**src/rtl/input_cond_pkg.sv**
```systemverilog
// Shared types and defaults for the input conditioning slice.
// State encoding is fixed so debug views decode the same everywhere.
package input_cond_pkg;

    typedef enum logic [1:0] {
        S_LOW   = 2'd0,
        S_CHK_H = 2'd1,
        S_HIGH  = 2'd2,
        S_CHK_L = 2'd3
    } cond_state_t;

    localparam int DEF_STABLE_CYCLES = 4;
    localparam int DEF_CNT_W         = 8;

endpackage

```
**src/rtl/sync_2ff.sv**
```systemverilog
// Two-flop synchroniser for a single asynchronous level.
// Output is the input delayed by two clock edges.
module sync_2ff (
    input  logic clk,
    input  logic rst,
    input  logic d,
    output logic q
);

    logic s1;

    always_ff @(posedge clk or posedge rst) begin
        if (rst) begin
            s1 <= 1'b0;
            q  <= 1'b0;
        end else begin
            s1 <= d;
            q  <= s1;
        end
    end

endmodule

```
**src/rtl/input_debounce_edge.sv**
```systemverilog
// Synchronise, debounce and edge-detect a raw level input.
// Also keeps a wrapping count of accepted rising transitions.
module input_debounce_edge
    import input_cond_pkg::*;
#(
    parameter int STABLE_CYCLES = DEF_STABLE_CYCLES,
    parameter int CNT_W         = DEF_CNT_W
) (
    input  logic             clk,
    input  logic             rst,
    input  logic             din,
    input  logic             en,
    input  logic             clr_cnt,
    output logic             dout,
    output logic             rise,
    output logic             fall,
    output logic             busy,
    output logic [CNT_W-1:0] rise_cnt
);

    localparam int QW = $clog2(STABLE_CYCLES + 1);
    localparam logic [QW-1:0] Q_LAST = QW'(STABLE_CYCLES - 1);
    localparam bit ONE_CYCLE = (STABLE_CYCLES == 1);

    logic        s;
    cond_state_t state;
    logic [QW-1:0] q;
    logic        accept_rise;
    logic        accept_fall;

    sync_2ff u_sync (
        .clk (clk),
        .rst (rst),
        .d   (din),
        .q   (s)
    );

    always_comb begin
        accept_rise = 1'b0;
        accept_fall = 1'b0;
        if (en) begin
            unique case (state)
                S_LOW:   accept_rise = s && ONE_CYCLE;
                S_CHK_H: accept_rise = s && (q == Q_LAST);
                S_HIGH:  accept_fall = !s && ONE_CYCLE;
                S_CHK_L: accept_fall = !s && (q == Q_LAST);
            endcase
        end
    end

    always_ff @(posedge clk or posedge rst) begin
        if (rst) begin
            state <= S_LOW;
            q     <= '0;
            dout  <= 1'b0;
            rise  <= 1'b0;
            fall  <= 1'b0;
            busy  <= 1'b0;
        end else begin
            rise <= accept_rise;
            fall <= accept_fall;
            if (!en) begin
                // Freeze: abandon any qualification in progress
                q     <= '0;
                busy  <= 1'b0;
                state <= dout ? S_HIGH : S_LOW;
            end else if (accept_rise) begin
                state <= S_HIGH;
                dout  <= 1'b1;
                q     <= '0;
                busy  <= 1'b0;
            end else if (accept_fall) begin
                state <= S_LOW;
                dout  <= 1'b0;
                q     <= '0;
                busy  <= 1'b0;
            end else begin
                unique case (state)
                    S_LOW: begin
                        if (s) begin
                            state <= S_CHK_H;
                            q     <= QW'(1);
                            busy  <= 1'b1;
                        end
                    end
                    S_CHK_H: begin
                        if (!s) begin
                            state <= S_LOW;
                            q     <= '0;
                            busy  <= 1'b0;
                        end else begin
                            q <= q + QW'(1);
                        end
                    end
                    S_HIGH: begin
                        if (!s) begin
                            state <= S_CHK_L;
                            q     <= QW'(1);
                            busy  <= 1'b1;
                        end
                    end
                    S_CHK_L: begin
                        if (s) begin
                            state <= S_HIGH;
                            q     <= '0;
                            busy  <= 1'b0;
                        end else begin
                            q <= q + QW'(1);
                        end
                    end
                endcase
            end
        end
    end

    // Clear takes effect before a same-cycle rise is counted
    always_ff @(posedge clk or posedge rst) begin
        if (rst) begin
            rise_cnt <= '0;
        end else if (clr_cnt) begin
            rise_cnt <= accept_rise ? CNT_W'(1) : '0;
        end else if (accept_rise) begin
            rise_cnt <= rise_cnt + CNT_W'(1);
        end
    end

endmodule

```
**config.mk**
```make
export PLATFORM = ihp-sg13g2
export DESIGN_NAME = input_debounce_edge
export DESIGN_NICKNAME = d
export VERILOG_FILES = /design/src/rtl/input_cond_pkg.sv /design/src/rtl/sync_2ff.sv /design/src/rtl/input_debounce_edge.sv
export SDC_FILE = /design/constraint.sdc
export NUM_CORES = 1
export LEC_CHECK = 0
export BUFFER_PORTS_ARGS = -buffer_cell sg13g2_buf_2
export CORE_AREA = 20 20 83 86
export DETAILED_ROUTE_END_ITERATION = 7
export DIE_AREA = 0 0 103 106
export HOLD_SLACK_MARGIN = 0.06
export PLACE_DENSITY = 0.68
export SLEW_MARGIN = 20
export SYNTH_ARGS = -nofsm -noshare
export SYNTH_HDL_FRONTEND = slang
export SYNTH_SLANG_ARGS = --single-unit
```
**constraint.sdc**
```tcl
create_clock -name clk -period 1.2 [get_ports clk]
set_clock_uncertainty 0.05 [all_clocks]
set_input_delay 0.3 -clock clk [delete_from_list [all_inputs] [get_ports clk]]
set_output_delay 0.3 -clock clk [all_outputs]
set_load 0.05 [all_outputs]
```
==> key figures, run 1 <==
Yosys
  – Post-Synthesis Cell Area: 1590 sq um
  – Sequential area share after synthesis: 0.555
  – Syn Nets: 88
  – Most common cell in the netlist: dfrbpq_1
  – Synth top area share: 0.555
  – Predominant post-synthesis flop cell: dfrbpq_1
  – Post-synth top cells: dfrbpq_1 (18), o21ai_1 (6), mux2_1 (5), nor2_1 (5), nor2b_1 (5)
  – Syn Area/Cell: 19.1 sq um
  – Yosys top cell by area: dfrbpq_1
  – Post-Syn Instances: 83
  – Yosys warnings: 1
  – Post-synth cell types: 26
  – Number of synthesized register bits: 18
  – Cell types occupying the most area after synthesis: dfrbpq_1 (55%), mux2_1 (5.7%), o21ai_1 (3.4%)

Detailed routing
  – Residual DRC count: 0
  – Drt total wl: 2.48 mm
  – DRT iter0 DRCs: 44
  – Initial DRT Pass Iterations: 4
  – Metal2 Wirelength: 1.46 mm
  – Via Count: 633
  – Vias per inst: 5.81
  – Metal4 wire len: 10 um
  – Drt wl/cell: 22.7 um
  – Routed Antenna Nets: 0
  – Routed wire length on Metal3: 1.01 mm

Layout
  – Final net count: 114
  – Synth-to-Final Area Change: 13.7%
  – Util after Layout: 0.479
  – Antenna cells: 0
  – Share of cells above drive strength 1: 0.266

Job
  – Max-cap violations: 0

CTS
  – Buffer depth of the longest clock path: 2
  – CTS resizes: 0
  – CTS Sinks: 18
  – Root Driver: buf_2
  – Inserted Clock Buffers: 5
  – Post-CTS Hold Fix Bufs: 0
  – CTS tree: built
  – Worst-Skew Late Latency: 190 ps
  – H-tree depth: 2
  – Clk pin slew, worst setup/hold paths: 60 ps
  – Postcts setup bufs: 0

Timing
  – Max-fanout violation count: 0
  – Final clock period utilization by the worst path: 0.904
  – Slew Limit Fails: 0
  – # setup viols final: 0
  – Post-Route Setup TNS: 0 ps
  – Worst-Margin Slew: 237 ps
  – Fmax: 922 MHz
  – Final hold violation count: 0
  – Tmin final: 1080 ps
  – Rel. slew slack: 0.906
  – Unrepaired setup endpoints after global routing: false

GRT
  – Vias in the first global route: 687
  – Initial antenna violation count: 0
  – Pin count of the biggest net entering global routing: 9
  – First-pass GRT wire length: 4.00 mm
  – All-Layer GR Usage: 0.0355
  – Gr ovfl total: 0

Setup path
  – CP endpoint kind: flop
  – Crit Path Category: flop to flop
  – Worst Path Arrival: 1120 ps
  – Crit path max fanout: 8
  – CP startpoint kind: flop
  – Worst path required time: 1240 ps

Die
  – Die Height: 106 um
  – Area of the core: 3770 sq um
  – Std cell rows: 16
  – Die area: 10,900 sq um
  – Tap cells: 0
  – Starting Density: 0.421
  – I/O Pins: 17
  – Die Width: 103 um

Place
  – Dpl hpwl: 1.87 mm
  – GP Congestion: 0.489
  – Port Buffer Count: 16

Worst hold path
  – Worst min path class: primary input to flop

Status
  – Outcome: complete, no violations

Power and ir drop
  – Lkg Pwr: 129 nW
  – P per Cell Area: 682 nW/um^2
  – Worst VDD drop: 2.31 mV
-- per-stage QoR --
stage / std cells / hold slack, ps / setup slack (ps) / cell area [sq um] / power, W
finish: 109 / 138 / 115 / 1810 / 0.00123
global route: 109 / 117 / 22.6 / 1810 / 0.00128
CTS: 109 / 137 / 115 / 1810 / 0.00124
detailed placement: 102 / 137 / 56.0 / 1750 / 0.00103
global placement: 102 / 135 / 43.8 / 1750 / 0.00102
floorplan: 83 / 134 / 47.7 / 1590 / 0.000984
-- cells in the final DEF, fill, tap and decap left out, types with 4 or more instances in the layout --
| cell | instances |
|---|---|
| buf_1 | 4 |
| buf_2 | 22 |
| dfrbpq_1 | 18 |
| inv_1 | 5 |
| mux2_1 | 5 |
| nand2_1 | 4 |
| nor2_1 | 5 |
| nor2b_1 | 5 |
| o21ai_1 | 6 |
-- critical path, stage by stage (launching register included) --
cell and delay (ps):
dfrbpq_1 250, nand2_2 100, or3_1 280, nor3_2 130, mux2_1 170
-- per-layer routing --
layer	up-vias	track usage	share of wire
Metal5	-	0	0
Metal4	0	0	0.0040
Metal3	5	0.0490	0.41
Metal2	279	0.101	0.59
Metal1	349	-	-
-- kinds of logic (layout without fill, tap and decap cells) --
logic type,after synthesis,in the layout,synth area share
compound gates,8,8,0.0457
xor+xnor,5,5,0.0457
buf+inv,5,31,0.0240
flops,18,18,0.555
mux,5,5,0.0571
simple gates,42,42,0.273
-- final cells by class --
cell class / instances / area [sq um]
Fill cell: 226 / 1970
Sequential cell: 18 / 882
Multi-Input combinational cell: 60 / 670
Timing Repair Buffer: 21 / 183
Clock buffer: 5 / 45.4
Inverter: 3 / 16.3
Clock inverter: 2 / 10.9
-- sequential cells by signal, indices dropped and copies added, names as in the netlist --
name	count
q	3
state	2
fall	1
rise	1
u_sync.q	1
rise_cnt	8
dout	1
u_sync.s1	1
-- worst paths after layout --
kind	slack, ps	startpoint	depth (start not counted)	endpoint
hold reg to reg	150	u_sync.s1$_DFF_PP0_	0	u_sync.q$_DFF_PP0_
hold / removal	140	din	1	u_sync.s1$_DFF_PP0_
min in group asynchronous	300	rst	2	rise$_DFF_PP0_
setup / recovery	120	state[0]$_DFFE_PP0P_	4	rise_cnt[5]$_DFFE_PP0P_
setup reg to reg	120	state[0]$_DFFE_PP0P_	4	rise_cnt[5]$_DFFE_PP0P_
max in group asynchronous	510	rst	3	q[0]$_DFFE_PP0P_
-- power breakdown --
group          internal, W  switching (W)
Sequential        0.000847      0.0000326
Combinational    0.0000556      0.0000751
Clock            0.0000877       0.000134
Total             0.000991       0.000241
Note: power is estimated with default switching activity, not from simulation.
==> inputs of run 2 (changes only) <==
ABC_AREA = 1   (was default)
PLACE_DENSITY = 0.65   (was 0.68)
==> run 2 against run 1 <==
Die area stayed put. Final cell count is 1.8% higher. First-iteration DRC count is 89% lower. Count of clock-buffer cells in the layout stayed put. Worst setup slack better by 120 ps. Sequential power is 5.7% lower. Non-clock buffer count is 3 lower. Global-route usage is 0.48 points lower. Synthesized area is 8.3% lower. Critical endpoint is now rise_cnt[7]$_DFFE_PP0P_. Largest cell class unchanged.
==> key figures, run 2 <==
Status
  – Outcome: complete, no violations

Die
  – Die Width: 103 um
  – Die area: 10,900 sq um
  – Std cell rows: 16
  – I/O Pins: 17
  – Starting Density: 0.386
  – Die Height: 106 um
  – Area of the core: 3770 sq um
  – Tap cells: 0

GRT
  – All-Layer GR Usage: 0.0307
  – First-pass GRT wire length: 3.53 mm
  – Initial antenna violation count: 0
  – Vias in the first global route: 623
  – Metal3 Track Usage GR: 0.0474
  – Metal2 GRT Util: 0.0805
  – Pin count of the biggest net entering global routing: 9
  – Gr busiest metal: Metal2
  – Grt Metal4 use: 0
  – Gr ovfl total: 0

Place
  – Dpl hpwl: 1.67 mm
  – Post-Place Cells: 104
  – GP Congestion: 0.488
  – Placed cell areas: 1620 sq um
  – Port Buffer Count: 16

Timing
  – # setup viols final: 0
  – Rel. slew slack: 0.911
  – Final hold violation count: 0
  – Unrepaired setup endpoints after global routing: false
  – Post-Route Setup TNS: 0 ps
  – Max-fanout violation count: 0
  – Tmin final: 965 ps
  – Slew Limit Fails: 0
  – Final clock period utilization by the worst path: 0.804
  – Worst-Margin Slew: 223 ps
  – Fmax: 1040 MHz

Detailed routing
  – DRT iter0 DRCs: 5
  – Drt total wl: 2.12 mm
  – Drt wl/cell: 19.1 um
  – Vias per inst: 5.15
  – Via Count: 572
  – Initial DRT Pass Iterations: 2
  – Residual DRC count: 0
  – Routed Antenna Nets: 0

Layout
  – Share of cells above drive strength 1: 0.297
  – Antenna cells: 0
  – Leading registers by flop count: rise_cnt: 8 flops, q: 3 flops, state: 2 flops
  – Synth-to-Final Area Change: 14.8%
  – Top reg by flops: rise_cnt
  – Commonest non-fill, non-tap cell in the layout: buf_2
  – Final net count: 116
  – Max reg flops: 8
  – Most frequent cells in the layout: buf_2 (21), dfrbpq_1 (18), nand2_1 (13), inv_1 (13), a21oi_1 (7)
  – Filler-free cell count of the finished design: 111
  – Final Cell Area: 1670 sq um

Yosys
  – Post-Syn Instances: 86
  – Synth top area share: 0.605
  – Predominant post-synthesis flop cell: dfrbpq_1
  – Syn Nets: 91
  – Yosys warnings: 1
  – Most common cell in the netlist: dfrbpq_1
  – Post-Synthesis Cell Area: 1460 sq um
  – Yosys top cell by area: dfrbpq_1
  – Cell types occupying the most area after synthesis: dfrbpq_1 (61%), nand2_1 (6.5%), a21oi_1 (4.4%)
  – Sequential area share after synthesis: 0.605
  – Number of synthesized register bits: 18
  – Syn Area/Cell: 16.9 sq um
  – Post-synth top cells: dfrbpq_1 (18), nand2_1 (13), inv_1 (11)
  – Post-synth cell types: 17

CTS
  – H-tree depth: 2
  – Root Driver: buf_2
  – Clk pin slew, worst setup/hold paths: 60 ps
  – CTS tree: built
  – Postcts setup bufs: 0
  – Buffer depth of the longest clock path: 2
  – Post-CTS Hold Fix Bufs: 0
  – CTS resizes: 0
  – CTS Sinks: 18
  – Worst-Skew Late Latency: 190 ps
  – Inserted Clock Buffers: 5

Setup path
  – Worst path required time: 1220 ps
  – Worst Path Arrival: 990 ps
  – CP endpoint kind: flop
  – Crit-path cells: nand2_2, nor2_2, nand2_2, nor2_2, nand2_2, nand2b_2, nor2b_2
  – Slowest cell on the critical path: dfrbpq_1
  – Crit path max fanout: 6
  – Crit Path Category: flop to flop
  – Crit-path max cell delay: 210 ps
  – CP most frequent cell: nand2_2
  – CP startpoint kind: flop

Worst hold path
  – Worst min path class: primary input to flop

Power and ir drop
  – Worst VDD drop: 3.16 mV
  – P per Cell Area: 666 nW/um^2
  – Lkg Pwr: 135 nW

Job
  – Max-cap violations: 0
run 2: layer usage:
metal	routed length, um	up-vias
Metal1	-	329
Metal2	1200	241
Metal3	912	2
Metal4	11	0
Metal5	0	-
run 2: layout make-up:
cell class	instances	area, sq um
Fill cell	243	2100
Inverter	13	74.4
Sequential cell	18	882
Clock buffer	5	45.4
Clock inverter	2	10.9
Multi-Input combinational cell	55	501
Timing Repair Buffer	18	160
run 2: final timing paths:
check	start	endpoint	slack (ps)	cells past startpoint
min in group asynchronous	rst	rise_cnt[6]$_DFFE_PP0P_	300	2
hold / removal	din	u_sync.s1$_DFF_PP0_	150	1
setup reg to reg	q[0]$_DFFE_PP0P_	rise_cnt[7]$_DFFE_PP0P_	240	7
hold reg to reg	u_sync.s1$_DFF_PP0_	u_sync.q$_DFF_PP0_	150	0
max in group asynchronous	rst	rise_cnt[2]$_DFFE_PP0P_	490	3
setup / recovery	q[0]$_DFFE_PP0P_	rise_cnt[7]$_DFFE_PP0P_	240	7
run 2: cell families after synthesis:
group	Yosys count	share of synthesized area
and+or+nand+nor	41	0.249
xor gates and xnor gates	2	0.0199
DFF	18	0.605
AOI/OAI and AO/OA	12	0.0747
buffers and inverters	13	0.0511
run 2: metrics by stage:
stage	hold slack, ps	power [W]	utilization	setup WS (ps)
2_1_floorplan	134	0.000889	-	161
3_3_place_gp	135	0.000909	0.428	81.3
3_5_place_dp	141	0.000911	0.428	63.3
4_1_cts	142	0.00113	0.443	226
5_1_grt	119	0.00116	0.443	152
6_report	152	0.00111	0.443	235
run 2: power by group:
group	switching, W	internal (W)
Clock	0.000129	0.0000878
Combinational	0.0000437	0.0000230
Sequential	0.00000868	0.000821
run 2: critical path: cells and delay by family (launching register included):
kind,cells,cell delay (ps)
simple gates,7,600
flops,1,210
